**config.mk**
```make
export PLATFORM = ihp-sg13g2
export DESIGN_NAME = pipe_controller
export DESIGN_NICKNAME = d
export VERILOG_FILES = /design/src/rtl/pipe_controller.sv
export SDC_FILE = /design/constraint.sdc
export NUM_CORES = 1
export LEC_CHECK = 0
export CORE_UTILIZATION = 55
export CTS_CLUSTER_SIZE = 7
export DETAILED_ROUTE_END_ITERATION = 12
export DONT_BUFFER_PORTS = 1
export PLACE_DENSITY = 0.75
export SLEW_MARGIN = 30
export SYNTH_ARGS = -nofsm -noshare
export SYNTH_HDL_FRONTEND = slang
export SYNTH_SLANG_ARGS = --single-unit
```
**constraint.sdc**
```tcl
create_clock -name clk -period 3.1 [get_ports clk]
set_input_delay 0.465 -clock clk [delete_from_list [all_inputs] [get_ports clk]]
set_output_delay 0.465 -clock clk [all_outputs]
set_load 0.05 [all_outputs]
```
**src/rtl/pipe_controller.sv**
```systemverilog
// pipe_controller: five-stage MIPS control pipeline (ID/EX, EX/MEM, MEM/WB) with RAW stall,
// redirect flush and sticky SYSCALL halt. Define FORWARD_EN to swap RAW stalls for forwarding.
module pipe_controller #(
    parameter int unsigned ALUOP_W      = 4,
    parameter int unsigned RADDR_W      = 5,
    parameter int unsigned SYSCALL_HALT = 1
) (
    input  logic               clk,
    input  logic               rst,
    input  logic [5:0]         id_op,
    input  logic [5:0]         id_func,
    input  logic [RADDR_W-1:0] id_rs,
    input  logic [RADDR_W-1:0] id_rt,
    input  logic [RADDR_W-1:0] id_rd,
    input  logic               id_valid,
    input  logic               ex_redirect,
    output logic               stall,
    output logic               flush_ifid,
    output logic [ALUOP_W-1:0] ex_alu_op,
    output logic               ex_alu_src,
    output logic               ex_signed_ext,
    output logic               ex_beq,
    output logic               ex_bne,
    output logic               ex_jmp,
    output logic               ex_jr,
    output logic               ex_jal,
    output logic               mem_mem_write,
    output logic               mem_mem_to_reg,
    output logic               wb_reg_write,
    output logic [RADDR_W-1:0] wb_waddr,
    output logic [1:0]         fwd_a,
    output logic [1:0]         fwd_b,
    output logic               halt
);

    localparam logic [ALUOP_W-1:0] AluSll = ALUOP_W'(0);
    localparam logic [ALUOP_W-1:0] AluSrl = ALUOP_W'(2);
    localparam logic [ALUOP_W-1:0] AluAdd = ALUOP_W'(5);
    localparam logic [ALUOP_W-1:0] AluSub = ALUOP_W'(6);
    localparam logic [ALUOP_W-1:0] AluAnd = ALUOP_W'(7);
    localparam logic [ALUOP_W-1:0] AluOr  = ALUOP_W'(8);
    localparam logic [ALUOP_W-1:0] AluSlt = ALUOP_W'(11);

    typedef struct packed {
        logic [ALUOP_W-1:0] alu_op;
        logic               alu_src;
        logic               signed_ext;
        logic               beq;
        logic               bne;
        logic               jmp;
        logic               jr;
        logic               jal;
        logic               mem_write;
        logic               mem_to_reg;
        logic               reg_write;
        logic               syscall;
        logic [RADDR_W-1:0] waddr;
    } idex_t;

    typedef struct packed {
        logic               mem_write;
        logic               mem_to_reg;
        logic               reg_write;
        logic               syscall;
        logic [RADDR_W-1:0] waddr;
    } exmem_t;

    typedef struct packed {
        logic               reg_write;
        logic               syscall;
        logic [RADDR_W-1:0] waddr;
    } memwb_t;

    idex_t  dec, idex_q;
    exmem_t exmem_q;
    memwb_t memwb_q;
    logic   halt_q;
    logic   use_rs, use_rt, r_arith;
    logic   rs_ex, rs_mem, rt_ex, rt_mem;
    logic   hazard, frozen, bubble;

    always_comb begin
        dec     = '0;
        use_rs  = 1'b0;
        use_rt  = 1'b0;
        r_arith = 1'b0;
        if (id_valid) begin
            case (id_op)
                6'h00: begin
                    case (id_func)
                        6'h00:        begin dec.alu_op = AluSll; r_arith = 1'b1; end
                        6'h02:        begin dec.alu_op = AluSrl; r_arith = 1'b1; end
                        6'h20, 6'h21: begin dec.alu_op = AluAdd; r_arith = 1'b1; end
                        6'h22:        begin dec.alu_op = AluSub; r_arith = 1'b1; end
                        6'h24:        begin dec.alu_op = AluAnd; r_arith = 1'b1; end
                        6'h25:        begin dec.alu_op = AluOr;  r_arith = 1'b1; end
                        6'h2A:        begin dec.alu_op = AluSlt; r_arith = 1'b1; end
                        6'h08:        begin dec.jr = 1'b1; use_rs = 1'b1; end
                        6'h0C:        dec.syscall = 1'b1;
                        default:      ;
                    endcase
                    if (r_arith) begin
                        dec.reg_write = 1'b1;
                        dec.waddr     = id_rd;
                        use_rt        = 1'b1;
                        // Shifts take their amount from shamt, not rs.
                        use_rs        = (id_func != 6'h00) && (id_func != 6'h02);
                    end
                end
                6'h08, 6'h09: begin
                    dec.alu_op = AluAdd; dec.alu_src = 1'b1; dec.signed_ext = 1'b1;
                    dec.reg_write = 1'b1; dec.waddr = id_rt; use_rs = 1'b1;
                end
                6'h0C: begin
                    dec.alu_op = AluAnd; dec.alu_src = 1'b1;
                    dec.reg_write = 1'b1; dec.waddr = id_rt; use_rs = 1'b1;
                end
                6'h0D: begin
                    dec.alu_op = AluOr; dec.alu_src = 1'b1;
                    dec.reg_write = 1'b1; dec.waddr = id_rt; use_rs = 1'b1;
                end
                6'h23: begin
                    dec.alu_op = AluAdd; dec.alu_src = 1'b1; dec.signed_ext = 1'b1;
                    dec.mem_to_reg = 1'b1; dec.reg_write = 1'b1; dec.waddr = id_rt;
                    use_rs = 1'b1;
                end
                6'h2B: begin
                    dec.alu_op = AluAdd; dec.alu_src = 1'b1; dec.signed_ext = 1'b1;
                    dec.mem_write = 1'b1; use_rs = 1'b1; use_rt = 1'b1;
                end
                6'h04: begin
                    dec.alu_op = AluSub; dec.signed_ext = 1'b1; dec.beq = 1'b1;
                    use_rs = 1'b1; use_rt = 1'b1;
                end
                6'h05: begin
                    dec.alu_op = AluSub; dec.signed_ext = 1'b1; dec.bne = 1'b1;
                    use_rs = 1'b1; use_rt = 1'b1;
                end
                6'h02: dec.jmp = 1'b1;
                6'h03: begin
                    dec.jmp = 1'b1; dec.jal = 1'b1;
                    dec.reg_write = 1'b1; dec.waddr = RADDR_W'(31);
                end
                default: ;
            endcase
            if (dec.waddr == '0) dec.reg_write = 1'b0;
        end
    end

    function automatic logic dep(input logic [RADDR_W-1:0] src, input logic we,
                                 input logic [RADDR_W-1:0] dst);
        return (src != '0) && we && (src == dst);
    endfunction

    assign rs_ex  = use_rs && dep(id_rs, idex_q.reg_write, idex_q.waddr);
    assign rt_ex  = use_rt && dep(id_rt, idex_q.reg_write, idex_q.waddr);
    assign rs_mem = use_rs && dep(id_rs, exmem_q.reg_write, exmem_q.waddr);
    assign rt_mem = use_rt && dep(id_rt, exmem_q.reg_write, exmem_q.waddr);

`ifdef FORWARD_EN
    logic [1:0] fwd_a_d, fwd_b_d, fwd_a_q, fwd_b_q;
    // Only a load still in EX cannot be forwarded in time.
    assign hazard  = id_valid && idex_q.mem_to_reg && (rs_ex || rt_ex);
    // Producer now in EX reaches EX/MEM as this instruction enters EX; MEM producer reaches MEM/WB.
    assign fwd_a_d = rs_ex ? 2'd1 : (rs_mem ? 2'd2 : 2'd0);
    assign fwd_b_d = rt_ex ? 2'd1 : (rt_mem ? 2'd2 : 2'd0);
    assign fwd_a   = fwd_a_q;
    assign fwd_b   = fwd_b_q;
`else
    assign hazard = id_valid && (rs_ex || rs_mem || rt_ex || rt_mem);
    assign fwd_a  = 2'd0;
    assign fwd_b  = 2'd0;
`endif

    // A syscall in MEM/WB freezes the pipe on the same edge that sets halt, so nothing behind it retires.
    assign frozen     = halt_q || ((SYSCALL_HALT != 0) && memwb_q.syscall);
    assign stall      = frozen || (hazard && !ex_redirect);
    assign flush_ifid = ex_redirect && !frozen;
    assign bubble     = hazard || ex_redirect;

    always_ff @(posedge clk) begin
        if (rst) begin
            idex_q  <= '0;
            exmem_q <= '0;
            memwb_q <= '0;
            halt_q  <= 1'b0;
`ifdef FORWARD_EN
            fwd_a_q <= 2'd0;
            fwd_b_q <= 2'd0;
`endif
        end else if (frozen) begin
            halt_q <= 1'b1;
        end else begin
            idex_q             <= bubble ? '0 : dec;
            exmem_q.mem_write  <= idex_q.mem_write;
            exmem_q.mem_to_reg <= idex_q.mem_to_reg;
            exmem_q.reg_write  <= idex_q.reg_write;
            exmem_q.syscall    <= idex_q.syscall;
            exmem_q.waddr      <= idex_q.waddr;
            memwb_q.reg_write  <= exmem_q.reg_write;
            memwb_q.syscall    <= exmem_q.syscall;
            memwb_q.waddr      <= exmem_q.waddr;
`ifdef FORWARD_EN
            fwd_a_q <= bubble ? 2'd0 : fwd_a_d;
            fwd_b_q <= bubble ? 2'd0 : fwd_b_d;
`endif
        end
    end

    assign ex_alu_op      = idex_q.alu_op;
    assign ex_alu_src     = idex_q.alu_src;
    assign ex_signed_ext  = idex_q.signed_ext;
    assign ex_beq         = idex_q.beq;
    assign ex_bne         = idex_q.bne;
    assign ex_jmp         = idex_q.jmp;
    assign ex_jr          = idex_q.jr;
    assign ex_jal         = idex_q.jal;
    assign mem_mem_write  = exmem_q.mem_write;
    assign mem_mem_to_reg = exmem_q.mem_to_reg;
    assign wb_reg_write   = memwb_q.reg_write;
    assign wb_waddr       = memwb_q.waddr;
    assign halt           = halt_q;

endmodule

```
-- After elaboration in Yosys (flattened, before gate mapping)
Cells that the tools add are included.
- equal/unequal tests: 24
- mux-type cells: 30
- bitwise logic cells: 0
- shift operators: 0
- magnitude comparators: 0
- divide/modulo/power cells: 0
- add/sub/neg operators: 0
- reduce and logical (&&, ||, !) cells: 41
- multipliers: 0
- operator list (cell ; number):
    == test 6 bit (second input constant) ; 8
    two-way mux 20 bit ; 2
    == test 6 x 4 -> 1 bit (second input constant) ; 6
    one-hot mux 4 bit (6 select lines) ; 1
    == test 5 bit ; 4
    two-way mux 1 bit ; 20
    one-hot mux 4 bit (5 select lines) ; 1
    == test 6 x 2 -> 1 bit (second input constant) ; 3
    OR reduction 6 bit ; 3
    logical AND 1 bit ; 16
    OR reduction 8 bit ; 2
    one-hot mux 5 bit (3 select lines) ; 1
    == test 6 x 3 -> 1 bit (second input constant) ; 2
    logical NOT 6 bit ; 2
    two-way mux 5 bit ; 2
    nonzero test 5 bit ; 2
    logical OR 1 bit ; 6
    != test 6 x 2 -> 1 bit (second input constant) ; 1
    one-hot mux 1 bit (2 select lines) ; 3
    nonzero test 6 bit ; 1
    OR reduction 2 bit ; 3
    logical NOT 5 bit ; 1
    OR reduction 5 bit ; 1
    OR reduction 4 bit ; 1
    2 further kinds ; 3
- memory bits (read-only): 0
- register bits: 37
- bits in writable memories: 0
- memories: 0
- latch bits: 0

-- Longest topological paths before layout
Gate-level depths: netlist (run 1).
- depth after elaboration: 15
- gate-level depth with buffers: 9
- gate-level depth less buffers: 6

-- Least setup slack after synthesis (run 1)
OpenSTA, ideal clock, no wires.
- path type: in2out
- from: input id_op[3]
- to: output stall
- data required time: 2.635 ns
- buffers on the path: 1
- stages on the path: 7
- arrival time: 1.605 ns
- path slack: 1.030 ns
- path through: buf_2 > nor2b_1 > nand2_1 > a21o_1 > a221oi_1 > nor2_1 > o21ai_1
- longest elaborated chain between the ends: 11
- ends and longest elaborated chain (item ; line ; text):
    start, declared ; 10 ; input logic [5:0] id_op,
    == test 6 x 3 -> 1 bit, or another cell as far along ; 88 ; case (id_op)
    OR reduction 8 bit (no line) ; -- ;
    one-hot mux 1 bit (2 select lines) ; 88 ;
    two-way mux 1 bit ; 87 ; if (id_valid) begin
    logical AND 1 bit, on equally long branches ; 155, 157 ;
    logical OR 1 bit (2 in a row) ; 170 ; assign hazard = id_valid && (rs_ex || rs_mem || rt_ex || rt_mem);
    logical OR 1 bit * ; 170 ;
    logical AND 1 bit * ; 170 ;
    logical AND 1 bit * ; 177 ; assign stall = frozen || (hazard && !ex_redirect);
    logical OR 1 bit * ; 177 ;
    end, declared ; 17 ; output logic stall,
Every way passes the cells marked *; elsewhere a longest branch is shown, timed or not.

-- Final worst setup path (run 1)
- from: input id_op[0]
- to: output stall
The elaborated chain is that of the path after synthesis.

==> impl_metrics.py, run 1 <==
metrics = {
    "drt": {
        "route.detailed.drc": 0,
        "drt-total-wl_um": 8110,
        "initial_drt_markers": 91,
        "drt-vias-per-instance": 6.11,
        "ant_nets": 0,
        "drtPass1Iterations": 4,
        "wl_per_cell_um": 24.8,
        "routed-via-count": 1998,
    },
    "yosys": {
        "post_synth_instance_area_um2": 4310,
        "synth.lib_cells_used.distinct": 33,
        "yosys_register_bits": 37,
        "synth.yosys.warnings": 1,
        "syn_inst": 295,
        "yosysSeqAreaShare": 0.421,
        "syn_avg_cell_area_um2": 14.6,
    },
    "clocking": {
        "ctsHtreeMaxLevel": 3,
        "cts_tree": "built",
        "clock_sinks": 37,
        "clock_latency_ns": 0.23,
        "cts.hold.buffers_added": 0,
        "cts_max_path_buffers": 2,
        "root_buffer_selected_by_cts": "sg13g2_buf_4",
        "cts.repair_timing.setup_buffer_count": 0,
        "cts_buffers": 9,
        "clkSlewWorstSetupHoldPaths_ns": 0.04,
        "cts-resized-gates": 0,
    },
    "placed_design": {
        "final_hpwl_dp_um": 6600,
        "global_placement_routability_congestion": 0.506,
        "port-buffer-count": 0,
    },
    "setup_path": {
        "critical_path.startpoint_type": "input pin",
        "required_ns": 2.63,
        "endpoint_kind": "output pin",
        "cp-startpoint": "id_op[0]",
        "worstPathBufferInverterCount": 0,
        "timing.critical_path.slowest_stage_cell": "sg13g2_o21ai_1",
        "cp.arrival_ns": 1.79,
        "cp_slowest_stage_delay_ns": 0.47,
        "critPathKind": "in -> out",
        "crit-reg2reg-launch": "halt",
        "critical_path.top_delay_family": "compound AO/OA/AOI/OAI gates",
        "crit_path_max_fanout": 8,
        "timing.critical_path.cells": "nor2b_2, nand3_1, a21o_1, a221oi_1, nor2_1, o21ai_1",
    },
    "die": {
        "dieArea_um2": 15300,
        "initial_core_util": 0.564,
        "tap-cell-count": 0,
        "die_h_um": 123,
        "std_cell_rows": 23,
        "design.core.area_um2": 7640,
        "die_w_um": 123,
        "io_pins": 57,
    },
    "layout": {
        "register_ranked_first_by_flip_flop_count": "idex_q",
        "largest_register_ffs": 9,
        "finalNetCount": 357,
        "layout_common_cells": "sg13g2_nand2_1 (55), sg13g2_dfrbpq_1 (37), sg13g2_tiehi (37), sg13g2_o21ai_1 (27), sg13g2_a21oi_1 (23)",
        "area_growth_syn_to_layout_pct": 4.42,
        "layout.cells.most_common": "sg13g2_nand2_1",
        "drive_above_1_share": 0.0398,
        "insertedDiodeCount": 0,
    },
    "sta": {
        "number_of_max_fanout_violations_in_the_final_report": 0,
        "finalSetupViolations": 0,
        "timing.fmax_mhz": 444,
        "rsz0062_at_grt": "no",
        "timing.max_slew.rel_slack": 0.781,
        "finalMaxSlewViolations": 0,
        "count_of_endpoints_failing_hold_in_the_final_timing_report": 0,
        "finalCriticalPeriod_ns": 2.25,
        "whs_ns": 0.285,
        "min_period_over_period": 0.727,
        "fin_setup_tns_ns": 0,
        "worst-slew-pin-transition_ns": 0.550,
        "worst_clock_skew_ns": 0.00585,
    },
    "global_route": {
        "globalRouteOverflowTotal": 0,
        "grt_first_pass_wirelength_um": 13100,
        "via_count_of_the_first_global_routing_pass": 2026,
        "grt_max_degree": 20,
        "grt_antenna_before_repair": 0,
        "track_usage": 0.0756,
    },
    "worst_hold_path": {
        "hold_start": "rst",
        "hold_path.class": "in -> reg",
    },
    "power": {
        "power.density_nw_per_um2": 204,
        "max-vdd-ir-drop_v": 0.00194,
        "power.leakage_nw": 204,
    },
    "outcome": {
        "outcome": "completed",
    },
    "flow_run": {
        "cap_violations": 0,
    },
}
## through the flow
stage | instance area, um^2 | power (mW) | util | instances | setup WS [ns]
after floorplan | 4590 | 0.709 | - | 334 | 1.03
after global placement | 4350 | 0.703 | 0.570 | 315 | 0.918
after detailed placement | 4350 | 0.704 | 0.570 | 315 | 0.861
after CTS | 4500 | 0.921 | 0.589 | 327 | 0.854
after global routing | 4500 | 0.946 | 0.589 | 327 | 0.760
final | 4500 | 0.918 | 0.589 | 327 | 0.846
## area by class of cell
| cell class | count | area [um^2] |
|---|---|---|
| Tie cell | 41 | 298 |
| Sequential cell | 37 | 1810 |
| Clock buffer | 9 | 131 |
| Clock inverter | 3 | 16.3 |
| Fill cell | 446 | 3140 |
| Timing Repair Buffer | 7 | 50.8 |
| Inverter | 8 | 43.5 |
| Multi-Input combinational cell | 222 | 2150 |
## where the power goes
part           switching, mW  internal (mW)
Combinational         0.0314         0.0169
Sequential           0.00246          0.647
Clock                  0.111          0.109
## metal layers
metal / routed length [um] / part of all wire / vias to the layer above / track usage
Metal2: 4570 / 0.56 / 900 / 0.205
Metal3: 3400 / 0.42 / 37 / 0.110
Metal5: 0 / 0 / - / 0
Metal4: 144 / 0.018 / 0 / 0.000306
Metal1: - / - / 1061 / -
## Yosys cell counts
master / n / share of area
sg13g2_a21o_1: 9 / 0.027
sg13g2_a21oi_1: 23 / 0.048
sg13g2_a221oi_1: 7 / 0.024
sg13g2_a22oi_1: 9 / 0.023
sg13g2_and2_1: 6 / 0.013
sg13g2_and3_1: 1 / 0.0029
sg13g2_buf_1: 21 / 0.035
sg13g2_buf_16: 2 / 0.021
sg13g2_buf_2: 1 / 0.0021
sg13g2_buf_4: 1 / 0.0034
sg13g2_buf_8: 1 / 0.0055
sg13g2_dfrbpq_1: 37 / 0.42
sg13g2_inv_1: 8 / 0.010
sg13g2_nand2_1: 55 / 0.093
sg13g2_nand2_2: 1 / 0.0025
sg13g2_nand2b_1: 7 / 0.015
sg13g2_nand3_1: 12 / 0.025
sg13g2_nand4_1: 2 / 0.0051
sg13g2_nor2_1: 14 / 0.024
sg13g2_nor2b_1: 5 / 0.011
sg13g2_nor2b_2: 1 / 0.0029
sg13g2_nor3_1: 7 / 0.015
sg13g2_nor3_2: 1 / 0.0038
sg13g2_nor4_1: 8 / 0.020
sg13g2_nor4_2: 1 / 0.0051
sg13g2_o21ai_1: 27 / 0.057
sg13g2_or2_1: 3 / 0.0063
sg13g2_or3_1: 1 / 0.0029
sg13g2_or4_1: 2 / 0.0067
sg13g2_tiehi: 1 / 0.0017
sg13g2_tielo: 1 / 0.0017
sg13g2_xnor2_1: 4 / 0.013
sg13g2_xor2_1: 16 / 0.054
## final timing paths
kind              slack [ns]     endpoint  cells after the start
setup reg to reg        1.48    idex_q[2]                      6
hold reg to reg         0.29   memwb_q[5]                      2
hold / removal          0.29  wb_waddr[1]                      1
setup / recovery        0.85        stall                      6
## logic make-up (layout without fill, tap and decap cells)
group	Yosys count	count (layout)	share of synthesized area
xor+xnor	20	20	0.0674
compound gates	75	75	0.178
simple gates	127	127	0.253
other cells	2	41	0.00337
flops	37	37	0.421
buf+inv	34	27	0.0775
(Power assumes the default switching activity.)
==> inputs of run 2 (changes only) <==
clock period = 2.3 ns   (was 3.1 ns; I/O delays follow)
==> run 2 against run 1 <==
Against the previous run: critical path depth is 1 higher; critical endpoint unchanged; non-clock buffer count is 1 higher; global-route usage is 0.14 points lower; largest power group unchanged; sequential share of layout area is 0.065 points lower; critical path type is now reg -> out; highest routed layer unchanged; power is 34% higher; largest cell class unchanged.
==> impl_metrics.py, run 2 (same netlist as run 1, synthesis figures left out) <==
metrics = {
    "clocking": {
        "cts_tree": "built",
        "cts-resized-gates": 0,
        "clock_latency_ns": 0.22,
        "root_buffer_selected_by_cts": "sg13g2_buf_4",
        "ctsHtreeMaxLevel": 3,
        "cts_buffers": 9,
        "cts_max_path_buffers": 2,
        "cts.hold.buffers_added": 0,
        "cts.repair_timing.setup_buffer_count": 0,
        "clock_sinks": 37,
        "clkSlewWorstSetupHoldPaths_ns": 0.04,
    },
    "sta": {
        "number_of_max_fanout_violations_in_the_final_report": 0,
        "timing.max_slew.rel_slack": 0.881,
        "whs_ns": 0.175,
        "finalCriticalPeriod_ns": 1.92,
        "count_of_endpoints_failing_hold_in_the_final_timing_report": 0,
        "min_period_over_period": 0.836,
        "worst_clock_skew_ns": 0.00467,
        "rsz0062_at_grt": "no",
        "setup_slack_ns": 0.378,
        "timing.fmax_mhz": 520,
        "finalSetupViolations": 0,
        "finalMaxSlewViolations": 0,
        "fin_setup_tns_ns": 0,
        "worst-slew-pin-transition_ns": 0.299,
    },
    "die": {
        "tap-cell-count": 0,
        "design.core.area_um2": 7640,
        "die_h_um": 123,
        "die_w_um": 123,
        "initial_core_util": 0.564,
        "dieArea_um2": 15300,
        "io_pins": 57,
        "std_cell_rows": 23,
    },
    "drt": {
        "routedLengthmetal2_um": 4370,
        "ant_nets": 0,
        "wl_metal4_um": 258,
        "initial_drt_markers": 117,
        "route.detailed.drc": 0,
        "drtPass1Iterations": 4,
        "routed-via-count": 2033,
        "routed-wl-metal3_um": 3440,
        "drt-total-wl_um": 8070,
        "wl_per_cell_um": 24.6,
        "drt-vias-per-instance": 6.20,
    },
    "layout": {
        "layout.cells.most_common": "sg13g2_nand2_1",
        "fin_cells": 328,
        "layout_common_cells": "sg13g2_nand2_1 (55), sg13g2_dfrbpq_1 (37), sg13g2_tiehi (37), sg13g2_o21ai_1 (27), sg13g2_a21oi_1 (23)",
        "register_ranked_first_by_flip_flop_count": "idex_q",
        "post-route-util": 0.590,
        "area_growth_syn_to_layout_pct": 4.59,
        "final_area_um2": 4510,
        "insertedDiodeCount": 0,
        "fillerInstances": 430,
        "finalNetCount": 358,
        "largest_register_ffs": 9,
        "drive_above_1_share": 0.0396,
    },
    "power": {
        "power.leakage_nw": 208,
        "max-vdd-ir-drop_v": 0.00354,
        "share_of_total_power_consumed_by_net_switching": 0.153,
        "power.combinational.fraction": 0.053,
        "power.density_nw_per_um2": 273,
        "clock_power_share": 0.236,
        "cell_internal_pwr_mw": 1.04,
        "power.switching_uw": 188,
        "power_mw": 1.23,
        "pwr-share-seq": 0.711,
    },
    "setup_path": {
        "cp.arrival_ns": 1.58,
        "critical_path.startpoint_type": "flop",
        "critPathKind": "reg -> out",
        "crit_path_max_fanout": 4,
        "required_ns": 1.96,
        "endpoint_kind": "output pin",
    },
    "global_route": {
        "grt_antenna_before_repair": 0,
        "track_usage": 0.0743,
        "grt_max_degree": 20,
        "grt_first_pass_wirelength_um": 12900,
        "globalRouteOverflowTotal": 0,
        "via_count_of_the_first_global_routing_pass": 2009,
    },
    "placed_design": {
        "global_placement_routability_congestion": 0.508,
        "placed_cell_area_um2": 4360,
        "dp.cells": 316,
        "port-buffer-count": 0,
        "final_hpwl_dp_um": 6590,
        "post-place-ws_ns": 0.456,
    },
    "flow_run": {
        "cap_violations": 0,
    },
    "worst_hold_path": {
        "hold_path.class": "in -> reg",
    },
    "outcome": {
        "outcome": "completed",
    },
}
==> run 2: cell type report <==
cell class | count | area [um^2] | area share
multi-input cells | 222 | 2150 | 0.476
flip-flops and latches | 37 | 1810 | 0.402
tie cells | 41 | 298 | 0.0660
clock buffers | 9 | 131 | 0.0290
repair buffers | 8 | 58.1 | 0.0129
inverters | 8 | 43.5 | 0.00967
clock inverters | 3 | 16.3 | 0.00362
==> run 2: layer usage <==
| layer | GRT usage | vias to the layer above | share of wire |
|---|---|---|---|
| Metal1 | - | 1063 | - |
| Metal2 | 0.202 | 917 | 0.54 |
| Metal3 | 0.107 | 53 | 0.43 |
| Metal4 | 0 | 0 | 0.032 |
| Metal5 | 0 | - | 0 |
==> run 2: critical path, cell delays in order (launching register included) <==
cell             delay [ns]
sg13g2_dfrbpq_1        0.23
sg13g2_xor2_1          0.13
sg13g2_nor4_1          0.20
sg13g2_nand3_1         0.16
sg13g2_a221oi_1        0.19
sg13g2_nor2_1          0.12
sg13g2_o21ai_1         0.11
sg13g2_buf_1           0.23
==> run 2: path summary, 6_finish.rpt <==
path | end | depth (start not counted) | startpoint | slack [ns]
max reg2reg | idex_q[7] | 6 | halt | 0.72
min | exmem_q[0] | 1 | rst | 0.17
min reg2reg | memwb_q[5] | 2 | memwb_q[5] | 0.30
max | stall | 7 | exmem_q[4] | 0.38
==> run 2: power groups by stage <==
stage | Combinational [mW] | Clock [mW] | Sequential (mW)
2_1_floorplan | 0.0722 | 0 | 0.884
3_3_place_gp | 0.0614 | 0 | 0.886
3_5_place_dp | 0.0629 | 0 | 0.886
4_1_cts | 0.0629 | 0.301 | 0.875
5_1_grt | 0.0718 | 0.328 | 0.874
6_report | 0.0647 | 0.291 | 0.875
==> inputs of run 3 (changes only) <==
clock period = 1.85 ns   (was 2.3 ns; I/O delays follow)
==> run 3 against run 2 <==
Against the previous run: first-iteration DRC count up 20%; combinational power up 29%; worst hold slack worse by 0.079 ns; largest power group unchanged; critical path depth unchanged; final area up 1.9%; critical path type unchanged; routed wire length up 3.6%; non-clock buffer count up 7; clock power up 30%; register-to-register slack worse by 0.36 ns; via count up 2.7%; sequential power up 25%; clock skew up 0.0018 ns.
==> impl_metrics.py, run 3 (same netlist as run 1, synthesis figures left out) <==
metrics = {
    "outcome": {
        "outcome": "completed",
    },
    "drt": {
        "wl_per_cell_um": 25.0,
        "drt-total-wl_um": 8360,
        "initial_drt_markers": 140,
        "drtPass1Iterations": 4,
        "ant_nets": 0,
        "drt-vias-per-instance": 6.23,
        "route.detailed.drc": 0,
        "routed-via-count": 2087,
    },
    "layout": {
        "drive_above_1_share": 0.0537,
        "layout_common_cells": "sg13g2_nand2_1 (55), sg13g2_dfrbpq_1 (37), sg13g2_tiehi (37), sg13g2_o21ai_1 (27), sg13g2_a21oi_1 (23)",
        "final_area_um2": 4590,
        "register_ranked_first_by_flip_flop_count": "idex_q",
        "fin_cells": 335,
        "post-route-util": 0.601,
        "largest_register_ffs": 9,
        "area_growth_syn_to_layout_pct": 6.57,
        "layout.cells.most_common": "sg13g2_nand2_1",
        "finalNetCount": 365,
        "insertedDiodeCount": 0,
    },
    "die": {
        "design.core.area_um2": 7640,
        "tap-cell-count": 0,
        "dieArea_um2": 15300,
        "die_h_um": 123,
        "io_pins": 57,
        "initial_core_util": 0.564,
        "die_w_um": 123,
        "std_cell_rows": 23,
    },
    "sta": {
        "whs_ns": 0.0954,
        "number_of_max_fanout_violations_in_the_final_report": 0,
        "finalCriticalPeriod_ns": 1.73,
        "count_of_endpoints_failing_hold_in_the_final_timing_report": 0,
        "worst_clock_skew_ns": 0.00643,
        "timing.max_slew.rel_slack": 0.871,
        "finalSetupViolations": 0,
        "finalMaxSlewViolations": 0,
        "min_period_over_period": 0.937,
        "worst-slew-pin-transition_ns": 0.323,
        "timing.fmax_mhz": 577,
    },
    "global_route": {
        "grt_first_pass_wirelength_um": 13100,
        "track_usage": 0.0761,
        "grt_antenna_before_repair": 0,
        "via_count_of_the_first_global_routing_pass": 1975,
        "grt_max_degree": 20,
        "globalRouteOverflowTotal": 0,
    },
    "placed_design": {
        "final_hpwl_dp_um": 6720,
        "global_placement_routability_congestion": 0.511,
        "dp.cells": 318,
        "placed_cell_area_um2": 4380,
        "port-buffer-count": 0,
    },
    "power": {
        "power_mw": 1.55,
        "power.density_nw_per_um2": 338,
        "max-vdd-ir-drop_v": 0.00312,
        "power.leakage_nw": 199,
    },
    "worst_hold_path": {
        "hold_path.class": "in -> reg",
    },
    "setup_path": {
        "cp-startpoint": "exmem_q[2]",
        "endpoint_kind": "output pin",
        "r2r.worst_path.cells": 8,
        "worstSetupEndpoint": "stall",
        "critPathKind": "reg -> out",
        "cp.arrival_ns": 1.46,
        "crit_path_max_fanout": 4,
        "reg2reg_slack_ns": 0.36,
        "timing.rr.end": "idex_q[3]",
        "critical_path.startpoint_type": "flop",
        "required_ns": 1.57,
        "crit-reg2reg-launch": "idex_q[3]",
    },
    "clocking": {
        "root_buffer_selected_by_cts": "sg13g2_buf_4",
        "clock_sinks": 37,
        "cts_tree": "built",
        "clkSlewWorstSetupHoldPaths_ns": 0.05,
        "cts_max_path_buffers": 2,
        "clock_latency_ns": 0.23,
        "cts_buffers": 9,
        "ctsHtreeMaxLevel": 3,
    },
    "flow_run": {
        "cap_violations": 0,
    },
}
[run 3: cell count changes in the layout (fill, tap and decap cells not counted), sizes merged]
cell  previous run  this run
buf             17        24
[run 3: what timing repair did]
action	4_1_cts	5_1_grt
setup buffers	0	5
setup endpoints to repair	0	1
resized for setup	0	4
hold buffers	0	0
[run 3: power by group]
part / switching, mW / internal, mW
combinational: 0.0542 / 0.0291
clock: 0.196 / 0.183
sequential: 0.00413 / 1.08
total: 0.254 / 1.30
[run 3: cell type report]
cell class	instances	area, um^2
fill	428	3050
clock buffer	9	131
inverter	8	43.5
tie	41	298
sequential	37	1810
timing repair buffer	15	118
clock inverter	3	16.3
multi-input combinational	222	2170
[run 3: worst min-delay path by stage]
stage                 startpoint       endpoint  slack, ns  cells past startpoint
global route                 rst     exmem_q[6]       0.08                      1
global placement       idex_q[5]     exmem_q[5]       0.28                      2
floorplan           ex_alu_op[3]   ex_alu_op[3]       0.26                      2
CTS                          rst     exmem_q[6]        0.1                      1
finish                       rst     exmem_q[6]        0.1                      1
detailed placement     idex_q[8]  mem_mem_write       0.28                      2
[run 3: critical path: stages (launching register included)]
cell and delay, ns:
sg13g2_dfrbpq_1 0.23, sg13g2_xor2_1 0.12, sg13g2_nor4_1 0.16, sg13g2_nand3_1 0.13
sg13g2_a221oi_1 0.23, sg13g2_nor2_2 0.10, sg13g2_o21ai_1 0.11, sg13g2_buf_4 0.15
[run 3: metrics by stage]
stage                     setup TNS [ns]  setup slack, ns
after global placement                 0            0.240
after CTS                              0           0.0480
final                                  0            0.116
after floorplan                        0            0.155
after global routing            -0.00820         -0.00820
after detailed placement               0            0.206
[run 3: layer usage]
metal	share of wire	vias up	routed length [um]	GRT usage
Metal4	0.0099	2	83	0
Metal1	-	1072	-	-
Metal5	0.0029	-	24	0
Metal2	0.57	985	4750	0.206
Metal3	0.42	28	3500	0.111
